[src/rtl/pwm_generator_if.sv]
`default_nettype none
// pwm_generator_if: controller-side request/acknowledge bundle between the angle-to-PWM controller and pwm_generator.
// Revision: 1.0
interface pwm_generator_if;
  logic       pwm_enable;
  logic       pwm_update;
  logic [7:0] pwm_ratio;
  logic       pwm_direction;
  logic       pwm_done;

  modport master (
    output pwm_enable,
    output pwm_update,
    output pwm_ratio,
    output pwm_direction,
    input  pwm_done
  );

  modport slave (
    input  pwm_enable,
    input  pwm_update,
    input  pwm_ratio,
    input  pwm_direction,
    output pwm_done
  );
endinterface
`default_nettype wire

[src/rtl/pwm_generator.sv]
`default_nettype none
// pwm_generator: 255-step PWM for the steering H-bridge; ratio changes land on period boundaries, reversals insert coast dead-time.
// Revision: 1.0
module pwm_generator #(
  parameter int unsigned PRESCALE         = 4,
  parameter int unsigned DEADTIME_PERIODS = 2
) (
  input  wire         clock,
  input  wire         reset_n,
  pwm_generator_if.slave ctrl,
  output logic        pwm_out,
  output logic        dir_out,
  output logic [7:0]  active_ratio
);

  localparam logic [15:0] PRESCALE_LAST = 16'(PRESCALE - 1);
  localparam logic [7:0]  TICK_LAST     = 8'd254;
  localparam logic [3:0]  DEADTIME_INIT = 4'(DEADTIME_PERIODS);

  typedef enum logic [1:0] {
    ST_OFF      = 2'd0,
    ST_RUN      = 2'd1,
    ST_DEADTIME = 2'd2
  } state_t;

  state_t      state;
  logic [15:0] prescale_cnt;
  logic [7:0]  tick_cnt;
  logic        pending;
  logic [3:0]  dead_cnt;
  logic [7:0]  held_ratio;
  logic        held_dir;
  logic        done_q;

  logic tick;
  logic boundary;
  logic take_update;

  assign tick        = (prescale_cnt == PRESCALE_LAST);
  assign boundary    = tick && (tick_cnt == TICK_LAST);
  assign take_update = (state == ST_RUN) && boundary && (pending || ctrl.pwm_update);

  assign ctrl.pwm_done = done_q;

  always_ff @(posedge clock or negedge reset_n) begin
    if (!reset_n) begin
      state        <= ST_OFF;
      prescale_cnt <= '0;
      tick_cnt     <= '0;
      pending      <= 1'b0;
      dead_cnt     <= '0;
      held_ratio   <= '0;
      held_dir     <= 1'b0;
      done_q       <= 1'b0;
      pwm_out      <= 1'b0;
      dir_out      <= 1'b0;
      active_ratio <= '0;
    end else if (!ctrl.pwm_enable) begin
      // Disable wins over everything; dir_out is deliberately kept.
      state        <= ST_OFF;
      prescale_cnt <= '0;
      tick_cnt     <= '0;
      pending      <= 1'b0;
      active_ratio <= '0;
      pwm_out      <= 1'b0;
      done_q       <= 1'b0;
    end else begin
      pwm_out <= (state == ST_RUN) && (tick_cnt < active_ratio);
      pending <= (pending || ctrl.pwm_update) && !take_update;

      if (state == ST_OFF) begin
        state <= ST_RUN;
      end else begin
        prescale_cnt <= tick ? 16'd0 : prescale_cnt + 16'd1;
        if (tick) begin
          tick_cnt <= (tick_cnt == TICK_LAST) ? 8'd0 : tick_cnt + 8'd1;
        end

        case (state)
          ST_RUN: begin
            if (take_update) begin
              done_q <= 1'b0;
              if (ctrl.pwm_direction == dir_out) begin
                active_ratio <= ctrl.pwm_ratio;
              end else begin
                // Reversal: coast first, apply the sampled request afterwards.
                held_ratio   <= ctrl.pwm_ratio;
                held_dir     <= ctrl.pwm_direction;
                active_ratio <= '0;
                dead_cnt     <= DEADTIME_INIT;
                state        <= ST_DEADTIME;
              end
            end else if (boundary) begin
              done_q <= 1'b1;
            end
          end
          ST_DEADTIME: begin
            done_q <= 1'b0;
            if (boundary) begin
              if (dead_cnt == 4'd1) begin
                dir_out      <= held_dir;
                active_ratio <= held_ratio;
                state        <= ST_RUN;
              end else begin
                dead_cnt <= dead_cnt - 4'd1;
              end
            end
          end
          default: state <= ST_OFF;
        endcase
      end
    end
  end

endmodule
`default_nettype wire
[src/flat_wrapper.sv]
// flat-port wrapper written by rule: the top's interface ports become plain ports
module pwm_generator_flat 
#(
  parameter int unsigned PRESCALE         = 4,
  parameter int unsigned DEADTIME_PERIODS = 2
)
  (clock, reset_n, pwm_out, dir_out, active_ratio, ctrl_pwm_enable, ctrl_pwm_update, ctrl_pwm_ratio, ctrl_pwm_direction, ctrl_pwm_done);
  pwm_generator_if ctrl_i ();
  input  wire clock;
  input  wire reset_n;
  output logic pwm_out;
  output logic dir_out;
  output logic [7:0] active_ratio;
  input wire logic [$bits(ctrl_i.pwm_enable)-1:0] ctrl_pwm_enable;
  input wire logic [$bits(ctrl_i.pwm_update)-1:0] ctrl_pwm_update;
  input wire logic [$bits(ctrl_i.pwm_ratio)-1:0] ctrl_pwm_ratio;
  input wire logic [$bits(ctrl_i.pwm_direction)-1:0] ctrl_pwm_direction;
  output wire logic [$bits(ctrl_i.pwm_done)-1:0] ctrl_pwm_done;
  assign ctrl_i.pwm_enable = ctrl_pwm_enable;
  assign ctrl_i.pwm_update = ctrl_pwm_update;
  assign ctrl_i.pwm_ratio = ctrl_pwm_ratio;
  assign ctrl_i.pwm_direction = ctrl_pwm_direction;
  assign ctrl_pwm_done = ctrl_i.pwm_done;
  pwm_generator #(.PRESCALE(PRESCALE), .DEADTIME_PERIODS(DEADTIME_PERIODS)) u_core (.clock(clock), .reset_n(reset_n), .ctrl(ctrl_i), .pwm_out(pwm_out), .dir_out(dir_out), .active_ratio(active_ratio));
endmodule
[config.mk]
export PLATFORM = ihp-sg13g2
export DESIGN_NAME = pwm_generator_flat
export DESIGN_NICKNAME = d
export VERILOG_FILES = /design/src/rtl/pwm_generator_if.sv /design/src/rtl/pwm_generator.sv /design/src/flat_wrapper.sv
export SDC_FILE = /design/constraint.sdc
export NUM_CORES = 1
export LEC_CHECK = 0
export ABC_AREA = 1
export BUFFER_PORTS_ARGS = -buffer_cell sg13g2_buf_4
export CORE_MARGIN = 22
export CORE_UTILIZATION = 43
export CTS_CLUSTER_DIAMETER = 100
export CTS_CLUSTER_SIZE = 8
export DETAILED_ROUTE_END_ITERATION = 7
export PLACE_DENSITY = 0.64
export SLEW_MARGIN = 5
export SYNTH_ARGS = -nofsm -noshare
export SYNTH_HDL_FRONTEND = slang
export SYNTH_SLANG_ARGS = --single-unit
[constraint.sdc]
create_clock -name clock -period 1.35 [get_ports clock]
set_clock_uncertainty 0.15 [all_clocks]
set_input_delay 0.135 -clock clock [delete_from_list [all_inputs] [get_ports clock]]
set_output_delay 0.135 -clock clock [all_outputs]
set_load 0.02 [all_outputs]
# == Yosys cells after proc, flatten, opt, wreduce, memory -nomap -nowiden ==
# Cells that the tools add are included.
# word_totals
input_bits,13
regBits,51
out_inout_bits,11
# op_classes
n_reduce_logical,16
bitwise,2
order_cmp,1
n_addsub,3
n_mux,33
eq_ne,21
# op_table
cell,count
two-way mux 8 bit,10
two-way mux 16 bit,3
adder 16 x 1 -> 16 bit (second input constant),1
equality test 16 x 2 -> 1 bit (second input constant),1
two-way mux 4 bit,4
one-hot mux 8 bit (2 select lines),1
AND reduction 5 bit,3
two-way mux 2 bit,6
inequality test 4 x 2 -> 1 bit (second input constant),3
inequality test 3 x 2 -> 1 bit (second input constant),3
adder 8 x 1 -> 8 bit (second input constant),1
equality test 8 bit (second input constant),1
less-than comparator 8 bit,1
one-hot mux 4 bit (2 select lines),1
AND reduction 7 bit,1
two-way mux 1 bit,6
inequality test 2 x 1 -> 1 bit (second input constant),3
inequality test 2 bit (second input constant),3
logical AND 1 bit,5
equality test 4 x 1 -> 1 bit (second input constant),1
inequality test 4 x 3 -> 1 bit (second input constant),1
inequality test 4 bit (second input constant),1
one-hot mux 2 bit (2 select lines),1
AND reduction 4 bit,1
other kinds (13),14

# == Longest topological paths before layout ==
# Gate-level depths: netlist of the first run.
# logic_depth
word_depth,8
depth_mapped,12

# == Worst setup path after synthesis of the first run ==
# Ideal clock, no wire load.
# synth_timing
path_type,reg2reg
startpoint,register u_core.prescale_cnt[4]
endpoint,register u_core.prescale_cnt[15]
path_buffers,0
required_time_ns,1.081
stages_incl_launch_ff,10
setup_ns,0.119
slack_ns,0.072
arrival_time_ns,1.009
path_cell_list,dfrbpq_1 -> nand2_1 -> nor2b_1 -> nand3_1 -> nor3_2 -> nand3_1 -> nor3_2 -> nand2_1 -> nand2_1 -> nor2b_2
# synth_via
elab_chain_len,4
elab_cells_between_ends,5
classes_between,add/sub: 1; eq/ne: 1; mux: 3
# synth_lines
item,line,text
start: declaration,pwm_generator.sv:27,logic [15:0] prescale_cnt;
start signal: assignment,pwm_generator.sv:74,prescale_cnt <= tick ? 16'd0 : prescale_cnt + 16'd1;
adder 16 x 1 -> 16 bit / equality test 16 x 2 -> 1 bit (equally long branches),"pwm_generator.sv:74, pwm_generator.sv:39",
two-way mux 16 bit *,pwm_generator.sv:74,
two-way mux 16 bit *,pwm_generator.sv:71,if (state == ST_OFF) begin
two-way mux 16 bit *,pwm_generator.sv:58,end else if (!ctrl.pwm_enable) begin
# Every way passes the cells marked *; elsewhere a longest branch is shown, timed or not. The select of a mux whose other input is x is not followed.
# A chain may end at the register's enable or synchronous reset.

# == Worst setup path in the final report of the first run ==
# layout_timing
startpoint,register u_core.prescale_cnt[8]
endpoint,register u_core.dead_cnt[1]
# layout_via
elab_chain_len,6
elab_cells_between_ends,7
classes_between,eq/ne: 3; reduce/logical: 4
# layout_lines
item,line,text
equality test 16 x 2 -> 1 bit *,pwm_generator.sv:39,assign tick = (prescale_cnt == PRESCALE_LAST);
logical AND 1 bit *,pwm_generator.sv:40,assign boundary = tick && (tick_cnt == TICK_LAST);
logical AND 1 bit (2 in a row),pwm_generator.sv:41,assign take_update = (state == ST_RUN) && boundary && (pending || ctrl.pwm_update);
inequality test 2 x 1 -> 1 bit (no line),n/a,
AND reduction 7 bit (no line) *,n/a,
end signal: assignment,pwm_generator.sv:105,dead_cnt <= dead_cnt - 4'd1;
end: declaration,pwm_generator.sv:30,logic [3:0] dead_cnt;
# Every way passes the cells marked *; elsewhere a longest branch is shown, timed or not.

==> impl_metrics.yaml, run 1 <==
status:
  status: "finished, violations left"
  violations: "setup timing"
timing:
  rsz0062_at_grt: "true"
  setup_violations: 19
  finalHoldViolCount: 0
  holdWs_ns: 0.09532
  fin_setup_tns_ns: -0.3993
  worst_pin_slew_ns: 0.3379
  maxSlewViolCount: 0
  postLayoutSetupSlackWorst_ns: -0.05068
  fmaxAchievable_ghz: 0.7139
  period_needed_ns: 1.401
  drv_fanout: 0
  maxSlewHeadroom_pct: 86.53
  finalCritPeriodShare_pct: 103.8
power:
  intPower_mw: 2.743
  switching_power_mw: 0.7000
  pwr-share-clk_pct: 17.0
  powerDensity_nw_per_um2: 552.1
  vdd.ir_drop.worst_mv: 5.900
  p_sw_share_pct: 20.33
  power_mw: 3.444
  p_leak_nw: 349.3
  comb_power_share_pct: 16.9
  pwr-share-seq_pct: 66.2
route:
  route.metal4.wl_um: 128
  wl_per_cell_um: 19.13
  totalWireLength_um: 8608
  drt_iter0_markers: 127
  vias_per_cell: 5.509
  vias: 2479
  dr.pass1.iters: 4
  wl_metal2_um: 4958
  drtAntennaViolNets: 0
  dr_wl_metal3_um: 3521
  drc: 0
layout:
  n_antenna_cell: 0
  final_cells: 450
  layout-drive-gt1-share_pct: 21.56
  fillers: 639
  fin_nets: 460
  fin_util_pct: 55.31
  multi_input_area_sq_um: 2175
  ff_latch_area_sq_um: 2508
  areaGrowthSynthToFinish_pct: 27.19
logic_synthesis:
  netlist.area_leader.share_pct: 50.95
  yosysSeqAreaShare_pct: 50.95
  syn-num-nets: 353
  syn-mean-instance-area_sq_um: 14.42
  yosysTopAreaCell: "dfrbpq_1"
  ys_types: 29
  yosysWarnings: 1
  ys_ff_latch: 51
  syn-cell-area_sq_um: 4904
  synth_ff_type: "dfrbpq_1"
  ys_top_cells_by_area: "dfrbpq_1 51%, nand2_1 10%, o21ai_1 7.4%, nor2_1 5.6%, inv_1 4.9%"
  synthCells: 340
placed_design:
  numPortBuffers: 23
  routabilityCongestion: 0.4775
  placedCellCount: 407
  dp_hpwl_um: 6393
clocking:
  clk_path_buf_depth: 2
  htree_levels: 3
  cts_root_buffer: "buf_4"
  cts.clk_slew.worst_paths_ns: 0.05
  numCtsBuffers: 9
  clk_latency_ns: 0.23
  cts_sinks: 51
  tritoncts: "built"
floorplanning:
  die_area_sq_um: 22740
  core_sq_um: 11280
  dieWidth_um: 150.8
  ioPinCount: 24
  rows: 28
  start_util_pct: 43.48
  nWellTaps: 0
  die_h_um: 150.8
min_path:
  hold_class: "in2reg"
setup_path:
  critPathMaxFanout: 8
  crit_type: "reg2reg"
  cp-start-kind: "flip-flop"
  cp_data_arrival_time_ns: 1.35
  worst-endpoint-required_ns: 1.30
  critPathCaptureType: "flip-flop"
flow_run:
  drv_cap: 0
grt:
  grt_pass1_vias: 2452
  overflow: 0
  track_usage_pct: 5.287
  grt_pass1_wl_um: 13770
  antenna_found_initial: 0
  grt_max_degree: 9
==> logic make-up (layout without fill, tap and decap cells) <==
| group | count (synthesis) | after routing | share of synthesized area (%) |
|---|---|---|---|
| DFF | 51 | 51 | 50.95 |
| AOI/OAI and AO/OA | 58 | 58 | 11.10 |
| xor gates and xnor gates | 2 | 2 | 0.5920 |
| muxes | 2 | 2 | 0.7399 |
| and+or+nand+nor | 175 | 175 | 30.23 |
| buffers and inverters | 52 | 162 | 6.401 |
==> placed cells by master, fill, tap and decap left out, types with 5 or more instances in the layout <==
cell type and instances:
nand2b_1 6, dlygate4sd3_1 11, a22oi_1 5, nand2_2 18, a21oi_1 9, dfrbpq_1 46
inv_1 45, nand2_1 56, nand4_1 12, dfrbpq_2 5, nand3_1 14, nor2_1 30
buf_4 34, nor3_1 7, nor2_2 13, nor2b_1 5, inv_2 5, buf_2 7
buf_8 6, buf_1 53, o21ai_1 40
==> path summary, 6_finish.rpt <==
path | start | end | slack (ns) | depth (start not counted)
max | u_core.prescale_cnt[8] | u_core.dead_cnt[1] | -0.05 | 9
min | ctrl_pwm_update | u_core.pending | 0.1 | 4
max reg2reg | u_core.prescale_cnt[8] | u_core.dead_cnt[1] | -0.05 | 9
min reg2reg | u_core.held_ratio[4] | u_core.held_ratio[4] | 0.14 | 2
max in group asynchronous | reset_n | u_core.prescale_cnt[12] | 0.34 | 4
min in group asynchronous | reset_n | u_core.tick_cnt[2] | 0.33 | 2
==> worst max-delay path, stage by stage (launching register included) <==
cell,delay [ns]
dfrbpq_2,0.19
nor2_2,0.05
nand3_1,0.11
nor2_2,0.11
nand2_2,0.07
nor2_2,0.13
nand2_2,0.08
o21ai_1,0.11
nand2b_2,0.14
o21ai_1,0.12
==> cell usage after synthesis (all sizes together) (6+ instances only) <==
cell / count
nand3: 14
nand2: 74
nor3: 10
inv: 46
o21ai: 40
buf: 6
dfrbpq: 51
nand4: 12
a21oi: 12
nor2b: 6
nand2b: 7
nor2: 43
==> state kept, by name, summed over array words and instances, names as in the netlist <==
signal,count
u_core.pending,1
u_core.state,2
u_core.prescale_cnt,16
u_core.ctrl.pwm_done,1
u_core.dir_out,1
u_core.held_ratio,8
u_core.pwm_out,1
u_core.dead_cnt,4
u_core.held_dir,1
u_core.active_ratio,8
u_core.tick_cnt,8
==> routing by layer <==
layer	vias up	GRT usage, %	part of all wire, %
Metal2	1087	13.59	58
Metal1	1363	-	-
Metal3	29	8.203	41
Metal5	-	0	0
Metal4	0	0.02094	1.5
==> through the flow <==
stage | cell area [sq um] | setup slack, ns
5_1_grt | 6238 | -0.1767
6_report | 6238 | -0.05068
2_1_floorplan | 4904 | 0.07154
4_1_cts | 6046 | -0.02749
3_5_place_dp | 5617 | -0.06154
3_3_place_gp | 5617 | -0.03437
==> timing repair <==
item / CTS / global route
endpoints found under the hold margin: 14 / 0
gates resized for setup: 9 / 32
endpoints found under the setup margin: 18 / 37
setup buffers: 9 / 11
hold buffers: 11 / 0
pin swaps: 11 / 13
==> area by class of cell <==
class / count / share of cell area [%]
flip-flops and latches: 51 / 40.20
multi-input cells: 237 / 34.87
repair buffers: 102 / 18.15
inverters: 46 / 4.247
clock buffers: 9 / 2.094
clock inverters: 5 / 0.4363
==> power by group through the flow <==
stage	sequential [mW]	clock [mW]	combinational, mW
floorplan	2.32	0	0.265
global placement	2.30	0	0.482
detailed placement	2.30	0	0.489
CTS	2.27	0.606	0.529
global route	2.29	0.659	0.641
finish	2.28	0.584	0.581
No activity file was read; power rests on OpenSTA's default activity.
==> run 2, diff against run 1 <==
--- a/config.mk
+++ b/config.mk
@@ -7,6 +7,7 @@
 export LEC_CHECK = 0
 export ABC_AREA = 1
 export BUFFER_PORTS_ARGS = -buffer_cell sg13g2_buf_4
+export CORE_ASPECT_RATIO = 1.4
 export CORE_MARGIN = 22
 export CORE_UTILIZATION = 43
 export CTS_CLUSTER_DIAMETER = 100
==> run 2 against run 1 <==
The flow still finishes with violations (setup timing); fmax decreased by 1.0%; highest routed layer unchanged; critical path depth increased by 2; register-to-register slack about the same; wire length increased by 2.2%; worst hold slack got worse by 0.031 ns.
==> impl_metrics.yaml, run 2 (synthesized netlist as in run 1, its figures left out) <==
timing:
  postLayoutSetupSlackWorst_ns: -0.06476
  fmaxAchievable_ghz: 0.7068
  drv_fanout: 0
  period_needed_ns: 1.415
  finalHoldViolCount: 0
  holdWs_ns: 0.06431
  finalCritPeriodShare_pct: 104.8
  setup_violations: 23
  maxSlewViolCount: 0
  rsz0062_at_grt: "true"
  worst_pin_slew_ns: 0.2955
  maxSlewHeadroom_pct: 88.22
grt:
  track_usage_pct: 5.371
  antenna_found_initial: 0
  grt_pass1_wl_um: 13880
  use_metal4_pct: 0
  grt_pass1_vias: 2399
  grt_max_degree: 9
  grtUsagemetal2_pct: 15.24
  gr-max-usage-layer: "Metal2"
  overflow: 0
  grt_use_metal3_pct: 7.263
setup_path:
  cpPeakStageDelay_ns: 0.20
  cp-start-kind: "flip-flop"
  crit_start: "u_core.prescale_cnt[1]"
  crit_path_top_delay_cell: "dfrbpq_1"
  critPathMaxFanout: 4
  worst-endpoint-required_ns: 1.32
  crit_type: "reg2reg"
  path_cells: "nand2_2, buf_2, nor2_2, nand3_1, nor3_2, nand3_1, buf_4, nor3_2, nand2_1, nand2_1, nor2b_2"
  r2r_start: "u_core.prescale_cnt[1]"
  cp_data_arrival_time_ns: 1.38
  critPathCaptureType: "flip-flop"
clocking:
  cts.clk_slew.worst_paths_ns: 0.05
  clk_latency_ns: 0.24
  clk_path_buf_depth: 2
  cts_root_buffer: "buf_4"
  htree_levels: 3
  numCtsBuffers: 9
  cts_sinks: 51
  tritoncts: "built"
layout:
  largest_reg_flops: 16
  regMostFlops: "u_core.prescale_cnt"
  final_area_sq_um: 6325
  n_antenna_cell: 0
  layout-drive-gt1-share_pct: 24.06
  final_common_cell: "buf_1"
  fillers: 641
  final_cell_mix: "55 x buf_1, 48 x nand2_1, 44 x inv_1, 43 x dfrbpq_1, 40 x o21ai_1"
  areaGrowthSynthToFinish_pct: 28.97
  fin_nets: 463
power:
  comb_power_share_pct: 17.0
  p_sw_share_pct: 20.93
  powerDensity_nw_per_um2: 548.3
  p_leak_nw: 336.1
  intPower_mw: 2.742
  power_mw: 3.468
  switching_power_mw: 0.7259
  pwr-share-clk_pct: 17.1
  pwr-share-seq_pct: 65.9
  vdd.ir_drop.worst_mv: 4.930
route:
  vias_per_cell: 5.475
  totalWireLength_um: 8800
  route.metal4.wl_um: 301
  vias: 2480
  wl_per_cell_um: 19.43
  drt_iter0_markers: 89
  dr.pass1.iters: 4
  dr_wl_metal3_um: 3340
  wl_metal2_um: 5159
  drtAntennaViolNets: 0
  drc: 0
min_path:
  hold_class: "in2reg"
  min_from: "ctrl_pwm_enable"
placed_design:
  routabilityCongestion: 0.4769
  place_ws_ns: -0.04948
  numPortBuffers: 23
  dpl_cell_area_sq_um: 5610
  dp_hpwl_um: 6416
floorplanning:
  die_h_um: 170.4
  core_sq_um: 11200
  dieWidth_um: 134.3
  start_util_pct: 43.80
  die_area_sq_um: 22870
  ioPinCount: 24
  nWellTaps: 0
  rows: 33
flow_run:
  drv_cap: 0
status:
  violations: "setup timing"
  status: "finished, violations left"
==> run 2: area by class of cell <==
type	count	area (sq um)	share of cell area, %
Multi-Input combinational cell	237	2212	34.97
Clock inverter	5	27.22	0.4303
Timing Repair Buffer	105	1172	18.53
Inverter	46	270.3	4.274
Sequential cell	51	2513	39.73
Clock buffer	9	130.6	2.065
==> run 2: timing repair <==
item,CTS,global route
setup buffers,8,13
resized for setup,8,49
hold buffers,11,1
pin swaps,11,16
setup endpoints to repair,23,34
hold endpoints to repair,16,2
==> run 2: worst paths after layout <==
check,endpoint,slack [ns],cells after the start
worst max-delay path,u_core.prescale_cnt[15],-0.06,11
worst min-delay path,u_core.prescale_cnt[7],0.06,4
worst max register to register,u_core.prescale_cnt[15],-0.06,11
worst min register to register,u_core.held_ratio[6],0.14,2
max in group asynchronous,u_core.prescale_cnt[2],0.34,4
min in group asynchronous,u_core.prescale_cnt[13],0.34,2
==> run 2: power groups by stage <==
| stage | registers, mW | logic, mW | clock network [mW] |
|---|---|---|---|
| 3_5_place_dp | 2.30 | 0.493 | 0 |
| 6_report | 2.29 | 0.588 | 0.593 |
| 2_1_floorplan | 2.32 | 0.265 | 0 |
| 5_1_grt | 2.30 | 0.659 | 0.669 |
| 4_1_cts | 2.27 | 0.544 | 0.608 |
| 3_3_place_gp | 2.30 | 0.482 | 0 |
==> run 2: routing by layer <==
| layer | vias to the layer above | share of wire [%] |
|---|---|---|
| Metal1 | 1376 | - |
| Metal4 | 0 | 3.4 |
| Metal3 | 50 | 38 |
| Metal2 | 1054 | 59 |
| Metal5 | - | 0 |
==> run 2: per-stage QoR <==
stage	utilization [%]	cells	setup TNS (ns)
floorplan	-	340	0
detailed placement	50.11	409	-0.3930
global placement	50.11	409	-0.09027
CTS	54.01	442	-0.1864
finish	56.49	453	-0.5795
global route	56.49	453	-3.441
==> run 2: critical path, delay by kind of cell, from the launching register on <==
family | cells | cell delay, ns
buffers and inverters | 2 | 0.20
DFF | 1 | 0.20
and+or+nand+nor | 9 | 0.75
==> run 3, diff against run 2 <==
--- a/config.mk
+++ b/config.mk
@@ -5,7 +5,6 @@
 export SDC_FILE = /design/constraint.sdc
 export NUM_CORES = 1
 export LEC_CHECK = 0
-export ABC_AREA = 1
 export BUFFER_PORTS_ARGS = -buffer_cell sg13g2_buf_4
 export CORE_ASPECT_RATIO = 1.4
 export CORE_MARGIN = 22
@@ -13,7 +12,7 @@
 export CTS_CLUSTER_DIAMETER = 100
 export CTS_CLUSTER_SIZE = 8
 export DETAILED_ROUTE_END_ITERATION = 7
-export PLACE_DENSITY = 0.64
+export PLACE_DENSITY = 0.65
 export SLEW_MARGIN = 5
 export SYNTH_ARGS = -nofsm -noshare
 export SYNTH_HDL_FRONTEND = slang
==> run 3 against run 2 <==
The flow still finishes with violations (setup timing); highest routed layer unchanged; global-route usage grew 0.44 points; synthesized area shrank 2.0%; non-clock buffer count grew 35; critical path type unchanged; largest cell class unchanged; largest power group unchanged; synthesized cell count is 17% lower.
==> impl_metrics.yaml, run 3 <==
floorplanning:
  rows: 32
  die_h_um: 169.1
  die_area_sq_um: 22550
  start_util_pct: 44.75
  ioPinCount: 24
  core_sq_um: 10740
  dieWidth_um: 133.4
  nWellTaps: 0
logic_synthesis:
  netlist.area_leader.share_pct: 51.99
  syn-mean-instance-area_sq_um: 17.10
  yosysTopAreaCell: "dfrbpq_1"
  synth_top_cells_by_count: "51 x dfrbpq_1, 39 x nor2_1, 18 x nand2_1"
  ys_ff_latch: 51
  ys_types: 30
  synth_ff_type: "dfrbpq_1"
  synthCells: 281
  yosys.cell_count.top_type: "dfrbpq_1"
  ys_top_cells_by_area: "dfrbpq_1 52%, nor2_1 5.9%, mux2_1 4.2%, a22oi_1 3.4%, xnor2_1 3.3%"
  syn-cell-area_sq_um: 4806
  yosysWarnings: 1
  syn-num-nets: 294
  yosysSeqAreaShare_pct: 51.99
grt:
  grt_pass1_wl_um: 14730
  grt_pass1_vias: 2470
  overflow: 0
  antenna_found_initial: 0
  track_usage_pct: 5.807
  grt_max_degree: 9
layout:
  areaGrowthSynthToFinish_pct: 37.11
  final_common_cell: "buf_1"
  largest_reg_flops: 16
  final_cell_mix: "77 x buf_1, 44 x dfrbpq_1, 35 x buf_4, 29 x nor2_1, 19 x buf_2"
  fillers: 538
  layout-drive-gt1-share_pct: 25.47
  ff_latch_area_sq_um: 2511
  regMostFlops: "u_core.prescale_cnt"
  fin_nets: 436
  n_antenna_cell: 0
  multi_input_area_sq_um: 2330
placed_design:
  dp_hpwl_um: 6685
  routabilityCongestion: 0.4868
  numPortBuffers: 23
  place_ws_ns: -0.1916
route:
  drc: 0
  dr.pass1.iters: 4
  wl_per_cell_um: 21.70
  totalWireLength_um: 9287
  vias_per_cell: 5.706
  vias: 2442
  drtAntennaViolNets: 0
  drt_iter0_markers: 142
clocking:
  cts_root_buffer: "buf_4"
  numCtsBuffers: 9
  clk_latency_ns: 0.24
  htree_levels: 3
  cts_sinks: 51
  clk_path_buf_depth: 2
  tritoncts: "built"
  cts.clk_slew.worst_paths_ns: 0.06
status:
  status: "finished, violations left"
  violations: "setup timing"
timing:
  fmaxAchievable_ghz: 0.6222
  finalCritPeriodShare_pct: 119.0
  setup_violations: 39
  rsz0062_at_grt: "true"
  period_needed_ns: 1.607
  maxSlewViolCount: 0
  drv_fanout: 0
  worst_pin_slew_ns: 0.2400
  maxSlewHeadroom_pct: 90.43
  postLayoutSetupSlackWorst_ns: -0.2572
  finalHoldViolCount: 0
setup_path:
  worst-endpoint-required_ns: 1.31
  crit_type: "reg2reg"
  critPathMaxFanout: 5
  r2r_slack_ns: -0.26
  critPathCaptureType: "flip-flop"
  cp_data_arrival_time_ns: 1.57
  cp-start-kind: "flip-flop"
power:
  powerDensity_nw_per_um2: 477.8
  p_leak_nw: 305.8
  vdd.ir_drop.worst_mv: 4.441
  power_mw: 3.149
min_path:
  hold_class: "in2reg"
flow_run:
  drv_cap: 0
==> run 3: cell count changes after synthesis, sizes merged, moves of 9 or more <==
cell	change
a22oi	+10
inv	-35
mux2	+9
nand2	-56
o21ai	-26
xnor2	+9
xor2	+10
==> run 3: path summary, 6_finish.rpt <==
path	start	end	cells after the start
max	u_core.prescale_cnt[4]	u_core.active_ratio[7]	11
min	ctrl_pwm_update	u_core.pending	4
max reg2reg	u_core.prescale_cnt[4]	u_core.active_ratio[7]	11
min reg2reg	u_core.active_ratio[0]	u_core.active_ratio[0]	2
max in group asynchronous	reset_n	u_core.active_ratio[6]	4
min in group asynchronous	reset_n	u_core.pwm_out	2
==> run 3: power by group <==
group / internal, mW / total, mW / switching [mW]
combinational: 0.177 / 0.343 / 0.166
clock: 0.274 / 0.608 / 0.335
sequential: 2.15 / 2.20 / 0.0480
total: 2.60 / 3.15 / 0.549
==> run 3: kinds of logic (layout without fill, tap and decap cells) <==
group	after synthesis	after routing	share of synthesized area, %
XOR/XNOR	21	21	6.343
AO/OA/AOI/OAI	50	50	10.45
multiplexers	11	11	4.153
flip-flops	51	51	51.99
buffers and inverters	20	167	3.171
AND/OR/NAND/NOR	128	128	23.90
==> run 3: worst max-delay path: stages, from the launching register on <==
cell and delay (ns):
dfrbpq_2 0.19, nor4_2 0.14, and4_1 0.20, nand3_1 0.09, buf_4 0.10, buf_1 0.08
buf_8 0.08, o21ai_1 0.11, buf_4 0.17, buf_2 0.09, nor2_1 0.03, a21oi_1 0.05
==> run 3: per-layer routing <==
metal	vias to the layer above	global-route usage [%]	routed length, um
Metal1	1308	-	-
Metal2	1100	16.25	5586
Metal3	34	7.993	3512
Metal4	0	0	188
Metal5	-	0	0
==> run 3: layout make-up <==
class                      count  share of cell area, %
clock buffer                  11                  2.203
clock inverter                 5                 0.4130
inverter                      11                 0.9361
multi-input combinational    210                  35.35
sequential                    51                  38.11
timing repair buffer         140                  22.99
==> run 3: per-stage QoR <==
stage	area, sq um	hold WS [ns]	setup TNS (ns)	utilization [%]	std cells
6_report	6590	0.07178	-5.516	61.35	428
5_1_grt	6590	0.05777	-9.559	61.35	428
4_1_cts	6358	0.05264	-3.604	59.19	420
3_5_place_dp	5739	0.1606	-4.596	53.43	377
3_3_place_gp	5739	0.1599	-3.960	53.43	377
2_1_floorplan	4877	0.08201	-0.3699	-	281
==> run 3: timing repair <==
item,CTS,global route
endpoints found under the setup margin,38,43
cloned,0,0
resized for setup,32,31
pin swaps,36,31
hold endpoints to repair,18,0
hold buffers,10,0
setup buffers,18,16
